File: src/rtl/shift_unit_pipelined_if.sv
// shift_unit_pipelined_if: operand and result handshake bundle for shift_unit_pipelined
//   master: operand source / result consumer side
//   slave : the shift unit
//   in_*  : operand beat (data, amount, op) with valid/ready
//   out_* : result beat (data, carry, zero, err) with valid/ready
interface shift_unit_pipelined_if #(parameter int WIDTH = 8);
  localparam int AMT_W = $clog2(WIDTH);
  logic             in_valid;
  logic             in_ready;
  logic [WIDTH-1:0] in_data;
  logic [AMT_W-1:0] in_amt;
  logic [2:0]       in_op;
  logic             out_valid;
  logic             out_ready;
  logic [WIDTH-1:0] out_data;
  logic             out_carry;
  logic             out_zero;
  logic             out_err;
  modport master (
    output in_valid, in_data, in_amt, in_op, out_ready,
    input  in_ready, out_valid, out_data, out_carry, out_zero, out_err
  );
  modport slave (
    input  in_valid, in_data, in_amt, in_op, out_ready,
    output in_ready, out_valid, out_data, out_carry, out_zero, out_err
  );
endinterface

File: src/rtl/shift_unit_pipelined.sv
// shift_unit_pipelined: two-stage pipelined shift/rotate unit with valid/ready handshakes
//   clk   : rising-edge clock
//   reset : synchronous active-high reset, discards in-flight beats
//   bus   : shift_unit_pipelined_if.slave (operand in, result out)
//   ops   : 000 SLL, 001 SRL, 010 SRA, 011 ROL, 100 ROR, others illegal
//   SHIFT_ROTATE_EN : when defined, ROL/ROR are built; otherwise they report err
module shift_unit_pipelined #(
  parameter int WIDTH = 8
) (
  input logic                  clk,
  input logic                  reset,
  shift_unit_pipelined_if.slave bus
);
  localparam int AMT_W = $clog2(WIDTH);
  logic             s0_valid;
  logic [WIDTH-1:0] s0_data;
  logic [AMT_W-1:0] s0_amt;
  logic [2:0]       s0_op;
  logic             s1_free;
  logic             accept;
  logic [WIDTH:0]   sll_w;
  logic [WIDTH:0]   sr_w;
  logic [WIDTH:0]   sra_w;
  logic [WIDTH-1:0] y;
  logic             carry;
  logic             legal;
  assign s1_free      = !bus.out_valid || bus.out_ready;
  assign bus.in_ready = !reset && (!s0_valid || s1_free);
  assign accept       = bus.in_valid && bus.in_ready;
  // One guard bit on the side the data leaves catches the last bit shifted out;
  // it is naturally 0 when the amount is 0.
  assign sll_w = {1'b0, s0_data} << s0_amt;
  assign sr_w  = {s0_data, 1'b0} >> s0_amt;
  assign sra_w = $signed({s0_data, 1'b0}) >>> s0_amt;
`ifdef SHIFT_ROTATE_EN
  logic [WIDTH-1:0] rol;
  logic [WIDTH-1:0] ror;
  // A shift by WIDTH yields 0, so amount 0 reduces to y = a.
  assign rol = (s0_data << s0_amt) | (s0_data >> (WIDTH - s0_amt));
  assign ror = (s0_data >> s0_amt) | (s0_data << (WIDTH - s0_amt));
`endif
  always_comb begin
    y     = s0_data;
    carry = 1'b0;
    legal = 1'b1;
    if (s0_op == 3'd0) {carry, y} = sll_w;
    else if (s0_op == 3'd1) {y, carry} = sr_w;
    else if (s0_op == 3'd2) {y, carry} = sra_w;
`ifdef SHIFT_ROTATE_EN
    else if (s0_op == 3'd3) begin
      y     = rol;
      carry = (s0_amt != '0) && rol[0];
    end
    else if (s0_op == 3'd4) begin
      y     = ror;
      carry = (s0_amt != '0) && ror[WIDTH-1];
    end
`endif
    else legal = 1'b0;
  end
  always_ff @(posedge clk) begin
    if (reset) begin
      s0_valid      <= 1'b0;
      bus.out_valid <= 1'b0;
      bus.out_data  <= '0;
      bus.out_carry <= 1'b0;
      bus.out_zero  <= 1'b0;
      bus.out_err   <= 1'b0;
    end else begin
      if (s1_free) bus.out_valid <= s0_valid;
      if (s1_free && s0_valid) begin
        bus.out_data  <= y;
        bus.out_carry <= carry;
        bus.out_zero  <= (y == '0);
        bus.out_err   <= !legal;
      end
      if (accept) begin
        s0_valid <= 1'b1;
        s0_data  <= bus.in_data;
        s0_amt   <= bus.in_amt;
        s0_op    <= bus.in_op;
      end else if (s1_free) s0_valid <= 1'b0;
    end
  end
endmodule

File: src/flat_wrapper.sv
// flat-port wrapper written by rule: the top's interface ports become plain ports
module shift_unit_pipelined_flat 
#(
  parameter int WIDTH = 8
)
  (clk, reset, bus_in_valid, bus_in_data, bus_in_amt, bus_in_op, bus_out_ready, bus_in_ready, bus_out_valid, bus_out_data, bus_out_carry, bus_out_zero, bus_out_err);
  shift_unit_pipelined_if #(.WIDTH(WIDTH)) bus_i ();
  input logic clk;
  input logic reset;
  input wire logic [$bits(bus_i.in_valid)-1:0] bus_in_valid;
  input wire logic [$bits(bus_i.in_data)-1:0] bus_in_data;
  input wire logic [$bits(bus_i.in_amt)-1:0] bus_in_amt;
  input wire logic [$bits(bus_i.in_op)-1:0] bus_in_op;
  input wire logic [$bits(bus_i.out_ready)-1:0] bus_out_ready;
  output wire logic [$bits(bus_i.in_ready)-1:0] bus_in_ready;
  output wire logic [$bits(bus_i.out_valid)-1:0] bus_out_valid;
  output wire logic [$bits(bus_i.out_data)-1:0] bus_out_data;
  output wire logic [$bits(bus_i.out_carry)-1:0] bus_out_carry;
  output wire logic [$bits(bus_i.out_zero)-1:0] bus_out_zero;
  output wire logic [$bits(bus_i.out_err)-1:0] bus_out_err;
  assign bus_i.in_valid = bus_in_valid;
  assign bus_i.in_data = bus_in_data;
  assign bus_i.in_amt = bus_in_amt;
  assign bus_i.in_op = bus_in_op;
  assign bus_i.out_ready = bus_out_ready;
  assign bus_in_ready = bus_i.in_ready;
  assign bus_out_valid = bus_i.out_valid;
  assign bus_out_data = bus_i.out_data;
  assign bus_out_carry = bus_i.out_carry;
  assign bus_out_zero = bus_i.out_zero;
  assign bus_out_err = bus_i.out_err;
  shift_unit_pipelined #(.WIDTH(WIDTH)) u_core (.clk(clk), .reset(reset), .bus(bus_i));
endmodule
File: config.mk
export PLATFORM = ihp-sg13g2
export DESIGN_NAME = shift_unit_pipelined_flat
export DESIGN_NICKNAME = d
export VERILOG_FILES = /design/src/rtl/shift_unit_pipelined_if.sv /design/src/rtl/shift_unit_pipelined.sv /design/src/flat_wrapper.sv
export SDC_FILE = /design/constraint.sdc
export NUM_CORES = 1
export LEC_CHECK = 0
export BUFFER_PORTS_ARGS = -buffer_cell sg13g2_buf_4
export CORE_ASPECT_RATIO = 0.5
export CORE_MARGIN = 20
export CORE_UTILIZATION = 35
export CTS_BUF_LIST = sg13g2_buf_16
export DETAILED_ROUTE_END_ITERATION = 6
export HOLD_SLACK_MARGIN = 0.06
export PLACE_DENSITY = 0.6
export SYNTH_ARGS = -nofsm -noshare
export SYNTH_HDL_FRONTEND = slang
export SYNTH_SLANG_ARGS = --single-unit
File: constraint.sdc
create_clock -name clk -period 3.82 [get_ports clk]
set_input_delay 0.955 -clock clk [delete_from_list [all_inputs] [get_ports clk]]
set_output_delay 0.955 -clock clk [all_outputs]
set_load 0.02 [all_outputs]
File: ihp-sg13g2_excerpts/config.mk
# Excerpt of ihp-sg13g2/config.mk
# A value set with ?= is a default, which the design's own settings replace.
export DONT_USE_CELLS += \
sg13g2_lgcp_1 \
sg13g2_sighold \
sg13g2_slgcp_1 \
sg13g2_dfrbp_2
export IO_PLACER_V ?= Metal2
export IO_PLACER_H ?= Metal3
export MIN_ROUTING_LAYER    ?= Metal2
export MAX_ROUTING_LAYER    ?= Metal5
File: ihp-sg13g2_excerpts/tech.lef
# Excerpt of ihp-sg13g2/lef/sg13g2_tech.lef
LAYER Metal2
  TYPE ROUTING ;
  DIRECTION VERTICAL ;
  PITCH 0.48 ;
  WIDTH 0.20 ;
END Metal2
LAYER Metal3
  TYPE ROUTING ;
  DIRECTION HORIZONTAL ;
  PITCH 0.42 ;
  WIDTH 0.20 ;
END Metal3
LAYER Metal4
  TYPE ROUTING ;
  DIRECTION VERTICAL ;
  PITCH 0.48 ;
  WIDTH 0.20 ;
END Metal4
LAYER Metal5
  TYPE ROUTING ;
  DIRECTION HORIZONTAL ;
  PITCH 0.42 ;
  WIDTH 0.20 ;
END Metal5
# Excerpt of ihp-sg13g2/lef/sg13g2_stdcell.lef
SITE CoreSite
  CLASS CORE ;
  SIZE 0.48 BY 3.78 ;
END CoreSite
File: ihp-sg13g2_excerpts/setRC.tcl
# Excerpt of ihp-sg13g2/setRC.tcl
# kohm/um and pF/um, for estimates until the routed wires are extracted.
set_layer_rc -layer Metal2 -resistance 2.53519E-03 -capacitance 1.69121E-04
set_layer_rc -layer Metal3 -resistance 1.54329E-03 -capacitance 1.82832E-04
set_layer_rc -layer Metal4 -resistance 6.31424E-04 -capacitance 1.66454E-04
set_layer_rc -layer Metal5 -resistance 6.84051E-04 -capacitance 8.57431E-05
set_wire_rc -signal -resistance 2.07259E-03 -capacitance 1.73072E-04
set_wire_rc -clock -resistance 2.48603E-03 -capacitance 1.44812E-04
File: ihp-sg13g2_excerpts/cells.lib
/* Excerpt of the cell library that the flow read, with its values unchanged. It holds, for a
   selection of cell families, the type with the most total area after synthesis of run 1. It also
   covers part of the worst setup path after layout of run 1. Delay tables are given for some arcs
   of that path. Everything else is left out. */
/* ihp-sg13g2/lib/sg13g2_stdcell_typ_1p20V_25C.lib */
library (sg13g2_stdcell_typ_1p20V_25C) {
  delay_model : table_lookup;
  capacitive_load_unit (1,pf);
  leakage_power_unit : "1pW";
  time_unit : "1ns";
  voltage_unit : "1V";
  input_threshold_pct_fall : 50;
  input_threshold_pct_rise : 50;
  nom_temperature : 25;
  nom_voltage : 1.2;
  output_threshold_pct_fall : 50;
  output_threshold_pct_rise : 50;
  slew_lower_threshold_pct_fall : 20;
  slew_lower_threshold_pct_rise : 20;
  slew_upper_threshold_pct_fall : 80;
  slew_upper_threshold_pct_rise : 80;
  operating_conditions (sg13g2_stdcell_typ_1p20V_25C) {
    process : 1;
    temperature : 25;
    voltage : 1.2;
  }
  lu_table_template (TIMING_DELAY_7x7ds1) {
    variable_1 : input_net_transition;
    variable_2 : total_output_net_capacitance;
  }
  cell (sg13g2_a21oi_1) {
    area : 9.072;
    cell_leakage_power : 114.477;
    pin (Y) {
      direction : "output";
      function : "!((A1*A2)+B1)";
      timing () {
        related_pin : "A2";
        timing_sense : negative_unate;
        timing_type : combinational;
        cell_fall (TIMING_DELAY_7x7ds1) {
          index_1 ("0.0186, 0.0966, 0.174, 0.3294, 0.6408, 1.263, 2.5074");
          index_2 ("0.001, 0.0234, 0.039, 0.0648, 0.108, 0.18, 0.3");
          values ( \
            "0.0437264, 0.138243, 0.202253, 0.307777, 0.484323, 0.777835, 1.26719", \
            "0.0725252, 0.175583, 0.240124, 0.345771, 0.522307, 0.816419, 1.30523", \
            "0.0914559, 0.207923, 0.275062, 0.381905, 0.558629, 0.85247, 1.34211", \
            "0.117786, 0.261257, 0.336195, 0.449849, 0.629933, 0.924408, 1.41415", \
            "0.153592, 0.344823, 0.436272, 0.566693, 0.762833, 1.06775, 1.55973", \
            "0.200996, 0.46861, 0.587389, 0.752247, 0.983912, 1.32493, 1.84301", \
            "0.265774, 0.637842, 0.805929, 1.027, 1.32473, 1.73945, 2.33171" \
          );
        }
      }
    }
    pin (A1) {
      direction : "input";
      capacitance : 0.00301392;
      rise_capacitance : 0.00298592;
      fall_capacitance : 0.00304192;
    }
    pin (A2) {
      direction : "input";
      capacitance : 0.00304949;
      rise_capacitance : 0.00309582;
      fall_capacitance : 0.00300316;
    }
    pin (B1) {
      direction : "input";
      capacitance : 0.00287829;
      rise_capacitance : 0.0029488;
      fall_capacitance : 0.00280779;
    }
  }
  cell (sg13g2_dfrbpq_1) {
    area : 48.9888;
    cell_leakage_power : 510.516;
    pin (Q) {
      direction : "output";
      function : "IQ";
    }
    pin (CLK) {
      direction : "input";
      capacitance : 0.00276968;
      rise_capacitance : 0.00296935;
      fall_capacitance : 0.00253673;
    }
    pin (D) {
      direction : "input";
      capacitance : 0.00141962;
      rise_capacitance : 0.00140953;
      fall_capacitance : 0.00142972;
    }
    pin (RESET_B) {
      direction : "input";
      capacitance : 0.00508666;
      rise_capacitance : 0.00509659;
      fall_capacitance : 0.00507838;
    }
    ff (IQ,IQN) {
      clear : "RESET_B'";
      clocked_on : "CLK";
      next_state : "D";
    }
  }
  cell (sg13g2_mux2_1) {
    area : 18.144;
    cell_leakage_power : 246.339;
    pin (X) {
      direction : "output";
      function : "(!S*A0)+(S*A1)";
    }
    pin (A0) {
      direction : "input";
      capacitance : 0.00278055;
      rise_capacitance : 0.00282301;
      fall_capacitance : 0.00273808;
    }
    pin (A1) {
      direction : "input";
      capacitance : 0.00288461;
      rise_capacitance : 0.0029269;
      fall_capacitance : 0.00284232;
    }
    pin (S) {
      direction : "input";
      capacitance : 0.00505031;
      rise_capacitance : 0.00509659;
      fall_capacitance : 0.00500403;
    }
  }
  cell (sg13g2_nand2_1) {
    area : 7.2576;
    cell_leakage_power : 81.2456;
    pin (Y) {
      direction : "output";
      function : "!(A*B)";
    }
    pin (A) {
      direction : "input";
      capacitance : 0.00288593;
      rise_capacitance : 0.00292764;
      fall_capacitance : 0.00284422;
    }
    pin (B) {
      direction : "input";
      capacitance : 0.00297812;
      rise_capacitance : 0.00309603;
      fall_capacitance : 0.0028602;
    }
  }
  cell (sg13g2_nor2b_1) {
    area : 9.072;
    pin (Y) {
      direction : "output";
      function : "!(A+!B_N)";
      timing () {
        related_pin : "A";
        timing_sense : negative_unate;
        timing_type : combinational;
        cell_rise (TIMING_DELAY_7x7ds1) {
          index_1 ("0.0186, 0.0966, 0.174, 0.3294, 0.6408, 1.263, 2.5074");
          index_2 ("0.001, 0.0234, 0.039, 0.0648, 0.108, 0.18, 0.3");
          values ( \
            "0.035322, 0.168088, 0.258256, 0.406608, 0.655046, 1.06863, 1.75833", \
            "0.0582541, 0.20336, 0.293643, 0.442558, 0.691437, 1.1055, 1.79641", \
            "0.0706163, 0.236802, 0.328509, 0.477004, 0.725775, 1.13966, 1.83025", \
            "0.0874777, 0.29499, 0.396034, 0.549591, 0.798989, 1.21307, 1.90281", \
            "0.110197, 0.382883, 0.507566, 0.682776, 0.945476, 1.363, 2.05223", \
            "0.139934, 0.503086, 0.664438, 0.88547, 1.19399, 1.64713, 2.34657", \
            "0.178388, 0.659803, 0.878622, 1.17002, 1.56731, 2.11396, 2.89765" \
          );
        }
      }
    }
    pin (A) {
      direction : "input";
      capacitance : 0.00292348;
      rise_capacitance : 0.00299738;
      fall_capacitance : 0.00284958;
    }
    pin (B_N) {
      direction : "input";
      capacitance : 0.00226593;
      rise_capacitance : 0.00229613;
      fall_capacitance : 0.00223574;
    }
  }
}
The excerpt's cells in the synthesized netlist of run 1
{ "synth_cell_usage": {"columns": ["cell_type", "n", "total_area_um2"], "rows": [
  ["dfrbpq_1", 27, 1322.7],
  ["mux2_1", 21, 381.0],
  ["a21oi_1", 30, 272.2],
  ["nand2_1", 21, 152.4],
  ["nor2b_1", 12, 108.9],
  ["types not in the excerpt (25)", 113, 1356.9],
  ["total", 224, 3594.1]
]} }

Cell delays on the worst setup path of the routed design of run 1
Extracted parasitics: loads include the wires, and delays are computed at the effective capacitance, not at the whole load.
{ "layout_launch": {"kind": "in2out", "port_arrival_ns": 0.9550} }
{ "layout_arcs": {"columns": ["cell_type", "arc", "edges", "input_wire_delay_ns", "input_slew_ns", "fanout", "output_load_pF", "arc_delay_ns", "out_arrival_ns"], "rows": [
  ["buf_4", "A->X", "fall->fall", 0.0000, 0.0001, 2, 0.0069, 0.0576, 1.0127],
  ["nor2b_1", "A->Y", "fall->rise", 0.0001, 0.0199, 3, 0.0118, 0.0996, 1.1124],
  ["a21oi_1", "A2->Y", "rise->fall", 0.0001, 0.1116, 2, 0.0094, 0.1158, 1.2283],
  ["buf_4", "A->X", "fall->fall", 0.0001, 0.0792, 1, 0.0230, 0.1068, 1.3352]
]} }
{ "layout_path_end": {"t_arrival_ns": 1.3355, "t_required_ns": 2.8650, "slack_ns": 1.5295} }

==> results of run 1 <==
-- logic make-up (layout without fill, tap and decap cells) --
logic type	after synthesis	count (layout)	share of synthesized area [%]
DFF	27	27	36.8
buffers and inverters	21	61	9.09
muxes	31	31	17.2
other	1	27	0.202
and+or+nand+nor	84	84	20.0
xor gates and xnor gates	1	1	0.404
AOI/OAI and AO/OA	59	59	16.3
-- synth_stat cells (2+ instances only) --
library cell	n	area, um^2
inv_1	6	32.7
a22oi_1	7	75.9
and2_1	6	54.4
mux4_1	2	76.2
nor2_1	21	152
or2_1	2	18.1
nand3b_1	2	25.4
nand2b_1	6	54.4
o21ai_1	14	127
buf_1	4	29.0
a21o_1	2	25.4
nor3_1	6	54.4
mux2_2	8	160
buf_8	6	142
dfrbpq_1	27	1320
buf_2	2	18.1
a221oi_1	6	87.1
nor2b_1	12	109
nor3_2	2	32.7
nand2_1	21	152
mux2_1	21	381
nand3_1	3	27.2
buf_16	2	90.7
a21oi_1	30	272
-- state kept, by name, summed over array words and instances, names as in the netlist --
signal	cells
u_core.bus.out_zero	1
u_core.s0_data	8
u_core.bus.out_carry	1
u_core.bus.out_err	1
u_core.bus.out_data	8
u_core.s0_valid	1
u_core.bus.out_valid	1
u_core.s0_op	3
u_core.s0_amt	3
-- worst register-to-register path: stages (launching register included) --
cell      delay [ns]
dfrbpq_1        0.24
buf_1           0.20
buf_1           0.17
buf_1           0.15
mux2_2          0.21
mux4_1          0.20
nand2_1         0.05
o21ai_1         0.07
nor3_1          0.12
nand3_1         0.10
o21ai_1         0.09
-- stage by stage --
step	power, mW	hold slack (ns)	cells	setup slack [ns]	utilization (%)
2_1_floorplan	0.663	0.302	250	1.66	-
3_3_place_gp	0.701	0.289	284	1.53	41.7
3_5_place_dp	0.705	0.293	284	1.51	41.7
4_1_cts	0.981	0.301	290	1.52	44.1
5_1_grt	1.02	0.324	290	1.49	44.1
6_report	0.974	0.297	290	1.53	44.1
-- layout make-up --
type                       count  share of cell area, %
timing repair buffer          49                   13.4
clock buffer                   5                   5.28
inverter                       6                  0.760
multi-input combinational    175                   45.1
tie                           27                   4.56
clock inverter                 1                  0.127
sequential                    27                   30.8
-- metal layers --
metal	vias up	routed length, um
Metal1	920	-
Metal5	-	11
Metal2	746	3160
Metal4	2	199
Metal3	39	3280
-- path summary, 6_finish.rpt --
| kind | start | endpoint | slack (ns) | cells past startpoint |
|---|---|---|---|---|
| setup / recovery | bus_out_ready | bus_in_ready | 1.53 | 4 |
| hold / removal | u_core.bus.out_data[6] | u_core.bus.out_data[6] | 0.30 | 2 |
| setup reg to reg | u_core.s0_amt[0] | u_core.bus.out_zero | 2.09 | 10 |
| hold reg to reg | u_core.bus.out_data[6] | u_core.bus.out_data[6] | 0.30 | 2 |
-- power breakdown --
group          total [mW]  internal (mW)  switching, mW
Clock               0.271          0.191         0.0789
Sequential          0.446          0.422         0.0244
Combinational       0.257          0.125          0.132
==> results.md, run 1 <==
- Vias in the first global route: 1765
- Clock transition at the registers of the reported paths: 0.02 ns
- Fillers: 621
- CTS tree: built
- Cts repair resizes: 0
- Commonest non-fill, non-tap cells in the layout: a21oi_1 (30), buf_4 (30), dfrbpq_1 (27), tiehi (27)
- Area after DPL: approximately 0.0041 mm^2
- Gr ovfl total: 0
- Setup Total Neg Slack: 0 ns
- Hold Fails Final Rpt: 0
- Max-fanout violation count: 0
- Largest net degree at the start of global routing: 9
- Well tap count: 0
- Routed WL: about 6.7 mm
- Outcome: completed
- Most used routing layer: Metal2
- Metal2 usage: 10.8%
- Grt Metal3 use: just over 8%
- Crit path DAT: roughly 1.3 ns
- CTS sink cnt: 27
- DRC violations left: 0
- Crit path time final: approximately 2.3 ns
- Final setup viols: 0
- Crit end category: primary output
- VDD IR max: between 2000 and 2500 uV
- Postcts setup bufs: 0
- ANT nets after route: 0
- Critical path launch point type: input pin
- FP Rows: 18
- Slew Viols, Final: 0
- Synth cell types: 30
- PD cells: 227 mW/mm^2
- DR vias/cell: slightly below 6
- Post-synthesis cell count: around 220
- # IOs: 31
- Worst-Skew Late Latency: 0.14 ns
- Crit Path Max Fanout: 3
- Worst clock skew: 0.000823 ns
- Worst EP required: about 2.9 ns
- Sequential share of the synthesized area: between 30% and 40%
- Syn_area_per_cell: approximately 16 um^2
- Die ar.: approximately 0.02 mm^2
- Cts hold-fix bufs: 0
- N_diodes: 0
- Via count: 1707
- Final period utilization: 60.0%
- Critical-path cell list: buf_4, nor2b_1, a21oi_1, buf_4
- Global-route wire length before repair: 10.9 mm
- CTS max path bufs: 2
- Area delta synth->final: 19.5%
- Pre-Repair DR Iteration Count: 4
- DIE HEIGHT: approximately 110 um
- Unrepaired setup endpoints after global routing: false
- WP buf/inv: 2
- Worst Tran Pin Value: around 0.26 ns
- Core Footprint: a little under 0.01 mm^2
- Routability Congestion: around 0.48
- Max_slew headroom: just under 90%
- Average wire per cell in the routed design: between 20 and 25 um
- PortBufs: 30
- Drt first-iter violations: 146
- CP delay by family, top: buffers and inverters
- Synthesized area: 0.00359 mm^2
- Max-Cap Viols: 0
- Synth Flop Type: dfrbpq_1
- WS Path Type: input pin to primary output
- Number of synthesized register bits: 27
- Root Buffer: buf_16
- Clock buffer count from CTS: 5
- Worst Hold Class: flop to flop
- Design Area, Final: 0.00429 mm^2
- Fmax: about 0.44 GHz
- CP peak stage delay: roughly 0.12 ns
- Initial Utilization: a little under two fifths
- Slowest-stage cell, CP: a21oi_1
- Metal4 Use GR: 0%
- Die X: roughly 180 um
- Register area: 0.00132 mm^2
- Total Routing Usage GR: approximately 4.6%
- H-Tree Level Count: 2
- # nets final: approximately 310
- Synth warn: 1
- Area occupied by multi-input gates: roughly 0.0019 mm^2
- Most frequent CP cell: buf_4
- Initial antenna violation count: 0
- Leak Pwr: approximately 360 nW
- DPL Wire Length: ~5.4 mm
- Ratio of cells with drive above 1 in the final layout: between 15 and 20%
(Power assumes the default switching activity.)
==> run 2, diff against run 1 <==
clock period = 2.27 ns   (was 3.82 ns; I/O delays follow)
==> results.md, run 2 (same netlist as run 1, synthesis figures left out) <==
- FP Rows: 18
- Net Sw Power: approximately 400 uW
- Area after DPL: between 0.004 and 0.005 mm^2
- DPL Wire Length: approximately 5.6 mm
- Area delta synth->final: 19.7%
- WS Path Type: flop to flop
- ANT nets after route: 0
- Final period utilization: a little under three quarters
- Routability Congestion: between 0.4 and 0.5
- Design Area, Final: roughly 0.0043 mm^2
- Worst clock skew: 0.000505 ns
- Leak Pwr: ~360 nW
- Switching portion of total power: between 20% and 30%
- Cts repair resizes: 0
- Core Footprint: slightly below 0.01 mm^2
- Dpl cells: 285
- Crit Path Max Fanout: 8
- N_diodes: 0
- Outcome: completed
- Worst setup margin: 0.661 ns
- Vias in the first global route: 1851
- Int Power: 1.24 mW
- Gr ovfl total: 0
- Critical path launch point type: flop
- Via count: 1708
- Sequential power share: a little under half
- H-Tree Level Count: 2
- WHS: between 0.2 and 0.3 ns
- Unrepaired setup endpoints after global routing: false
- PD cells: between 300 and 400 mW/mm^2
- Fillers: between 600 and 700
- WHS Path Cells: 2
- Crit path DAT: 1.62 ns
- Post-route insts no fill: 291
- Logic pwr share: 26.7%
- Initial antenna violation count: 0
- Average wire per cell in the routed design: between 20 and 25 um
- # nets final: slightly above 300
- Clock transition at the registers of the reported paths: around 0.020 ns
- CTS sink cnt: 27
- Commonest non-fill, non-tap cells in the layout: a21oi_1 (30), buf_4 (30), dfrbpq_1 (27), tiehi (27)
- Die ar.: about 0.02 mm^2
- Worst EP required: ~2.3 ns
- Postcts setup bufs: 0
- CTS max path bufs: 2
- Setup Total Neg Slack: 0 ns
- Routed WL: slightly below 7 mm
- Slew Viols, Final: 0
- VDD IR max: about 2700 uV
- Drt first-iter violations: around 120
- Largest net degree at the start of global routing: 9
- Clock buffer count from CTS: 5
- PnR Total Power: ~1.6 mW
- Fmax: between 0.6 and 0.7 GHz
- Cts hold-fix bufs: 0
- PortBufs: 30
- Global-route wire length before repair: approximately 11 mm
- Utilization after layout: ~44%
- Die X: 183 um
- Biggest regs: u_core.bus.out_data: 8 flops, u_core.s0_data: 8 flops
- Total Routing Usage GR: approximately 4.8%
- Worst Hold Class: flop to flop
- Ratio of cells with drive above 1 in the final layout: approximately 16%
- Max-Cap Viols: 0
- Max_slew headroom: about nine tenths
- Final setup viols: 0
- Pre-Repair DR Iteration Count: 4
- Worst-Skew Late Latency: approximately 0.13 ns
- # IOs: 31
- Initial Utilization: about 37%
- DRC violations left: 0
- Worst Tran Pin Value: 0.263 ns
- Max-fanout violation count: 0
- DIE HEIGHT: around 110 um
- Crit path time final: approximately 1.6 ns
- Pre-CTS setup slack: roughly 0.63 ns
- Crit end category: flop
- Clock share of power: 27.7%
- Well tap count: 0
- Hold Fails Final Rpt: 0
- Cells on worst reg2reg path: 9
- Root Buffer: buf_16
- DR vias/cell: between 5 and 6
- CTS tree: built
run 2: changes by cell type in the layout (fill, tap and decap cells not counted):
cell   previous run  this run
buf_1            19        20
run 2: layer usage:
layer	up-vias	GRT usage, %	routed length (um)
Metal1	918	-	-
Metal2	754	11.3	3380
Metal3	36	8.17	3280
Metal4	0	0	145
Metal5	-	0	0
run 2: worst max-delay path: stages (launching register included):
cell and delay, ns:
dfrbpq_1 0.24, buf_1 0.19, buf_1 0.20, mux2_2 0.25, mux2_1 0.14, nor2_1 0.10
a21oi_1 0.06, nor3_1 0.10, nand3_1 0.11, o21ai_1 0.10
run 2: cell type report:
cell class	instances	area (um^2)	area share (%)
Sequential cell	27	1320	30.7
Timing Repair Buffer	50	581	13.5
Multi-Input combinational cell	175	1940	45.0
Clock buffer	5	227	5.27
Inverter	6	32.7	0.759
Clock inverter	1	5.44	0.127
Tie cell	27	196	4.56
run 2: path summary, 6_finish.rpt:
check	startpoint	endpoint	slack (ns)
max	u_core.s0_amt[0]	u_core.bus.out_zero	0.66
min	u_core.bus.out_data[7]	u_core.bus.out_data[7]	0.30
max reg2reg	u_core.s0_amt[0]	u_core.bus.out_zero	0.66
min reg2reg	u_core.bus.out_data[7]	u_core.bus.out_data[7]	0.30
run 2: power by group through the flow:
stage	logic [mW]	registers, mW	clock network, mW
after detailed placement	0.432	0.756	0
after CTS	0.434	0.751	0.467
after global routing	0.480	0.758	0.488
after global placement	0.428	0.755	0
after floorplan	0.369	0.747	0
final	0.438	0.750	0.455
==> run 3, diff against run 2 <==
PLACE_DENSITY = 0.62   (was 0.6)
clock period = 1.3 ns   (was 2.27 ns; I/O delays follow)
==> results.md, run 3 (same netlist as run 1, synthesis figures left out) <==
- Outcome: finished, violations left
- Failing checks: negative setup slack
- Leak Pwr: 346 nW
- Max-Cap Viols: 0
- Max_slew headroom: 92.1%
- Final setup viols: 2
- VDD IR max: roughly 12000 uV
- DRC violations left: 0
- Fillers: around 580
- Commonest non-fill, non-tap cells in the layout: buf_4 (33), buf_1 (28), tiehi (27), a21oi_1 (26), dfrbpq_1 (23)
- Biggest regs: u_core.bus.out_data: 8 flops, u_core.s0_data: 8 flops
- Worst Hold Class: flop to flop
- Gr ovfl total: 0
- Drt first-iter violations: 144
- Ratio of cells with drive above 1 in the final layout: 24.8%
- Crit end category: flop
- Area after DPL: about 0.0043 mm^2
- Clock buffer count from CTS: 5
- Crit Path Max Fanout: 8
- Worst EP required: 1.30 ns
- PnR Total Power: about 3.1 mW
- CP peak stage delay: ~0.22 ns
- Cells on worst reg2reg path: 9
- # nets final: between 300 and 400
- Clock transition at the registers of the reported paths: approximately 0.02 ns
- CTS tree: built
- DIE HEIGHT: approximately 110 um
- H-Tree Level Count: 2
- Worst Tran Pin Value: 0.198 ns
- Worst-Skew Late Latency: between 0.1 and 0.15 ns
- Dpl cells: between 300 and 400
- Crit path time final: around 1.3 ns
- Via count: 1880
- Hold Fails Final Rpt: 0
- PD cells: 654 mW/mm^2
- Routability Congestion: 0.498
- Fmax: about 0.75 GHz
- Well tap count: 0
- ANT nets after route: 0
- Total Routing Usage GR: around 5.1%
- Die X: around 180 um
- Routed WL: around 7.6 mm
- Max-fanout violation count: 0
- Unrepaired setup endpoints after global routing: true
- # IOs: 31
- Global-route wire length before repair: 12.0 mm
- N_diodes: 0
- DPL Wire Length: between 5 and 6 mm
- Pre-Repair DR Iteration Count: 4
- Worst setup margin: -0.0266 ns
- Area delta synth->final: 30.7%
- Core Footprint: between 0.009 and 0.01 mm^2
- Slowest-stage cell, CP: dfrbpq_2
- DR vias/cell: roughly 5.9
- WHS Path Cells: 2
- Initial antenna violation count: 0
- FP Rows: 18
- Commonest non-fill, non-tap cell in the layout: buf_4
- Final period utilization: 102%
- CTS sink cnt: 27
- Post-route insts no fill: between 300 and 400
- PortBufs: 30
- Average wire per cell in the routed design: about 24 um
- Initial Utilization: 36.9%
- Most frequent CP cell: a21oi_2
- WS Path Type: flop to flop
- Design Area, Final: between 0.004 and 0.005 mm^2
- Crit path DAT: about 1.3 ns
- Largest net degree at the start of global routing: 9
- Vias in the first global route: between 1500 and 2000
- Root Buffer: buf_16
- Utilization after layout: approximately 48%
- CTS max path bufs: 2
- Slew Viols, Final: 0
- Worst clock skew: 0.00222 ns
- Critical-path cell list: buf_8, buf_1, a21oi_2, a21oi_2, a22oi_1, a221oi_1, buf_2, or4_1, o21ai_1
- Die ar.: 0.0205 mm^2
- Critical path launch point type: flop
-- run 3: cell count changes in the layout (fill, tap and decap cells not counted), sizes merged --
| cell | before | now |
|---|---|---|
| buf | 55 | 82 |
-- run 3: report_power, final --
group	internal, mW	switching [mW]
logic	0.487	0.450
clock network	0.563	0.246
registers	1.24	0.0817
total	2.29	0.777
-- run 3: stage by stage --
stage          hold WS (ns)  setup WS (ns)  TNS [ns]
4_1_cts               0.304        0.00162         0
6_report              0.299        -0.0266   -0.0451
3_3_place_gp          0.293       -0.00960  -0.00960
3_5_place_dp          0.296        -0.0894    -0.116
5_1_grt               0.305        -0.0837    -0.218
2_1_floorplan         0.302         0.0890         0
-- run 3: final timing paths --
check	startpoint	endpoint	slack (ns)
worst min-delay path	u_core.bus.out_data[7]	u_core.bus.out_data[7]	0.30
worst min register to register	u_core.bus.out_data[7]	u_core.bus.out_data[7]	0.30
worst max-delay path	u_core.s0_amt[0]	u_core.bus.out_zero	-0.03
worst max register to register	u_core.s0_amt[0]	u_core.bus.out_zero	-0.03
-- run 3: timing repair --
item | in CTS | in global routing
setup endpoints to repair | 2 | 9
pin swaps | 3 | 11
setup buffers | 3 | 7
hold buffers | 0 | 0
gates resized for setup | 6 | 22
-- run 3: worst max-delay path: cells and delay by family (launching register included) --
kind            cells  cell delay [ns]
compound gates      5             0.48
buf+inv             3             0.31
flops               1             0.22
simple gates        1             0.20
-- run 3: area by class of cell --
cell class | instances | area (um^2) | share of cell area, %
clock inverter | 1 | 5.44 | 0.116
clock buffer | 5 | 227 | 4.83
multi-input combinational | 175 | 1990 | 42.4
tie | 27 | 196 | 4.17
inverter | 6 | 32.7 | 0.695
sequential | 27 | 1330 | 28.3
timing repair buffer | 77 | 914 | 19.5
-- run 3: layer usage --
metal	GRT usage, %	wire (um)
Metal5	0	0
Metal3	8.09	3390
Metal2	12.6	3780
Metal4	0.158	461
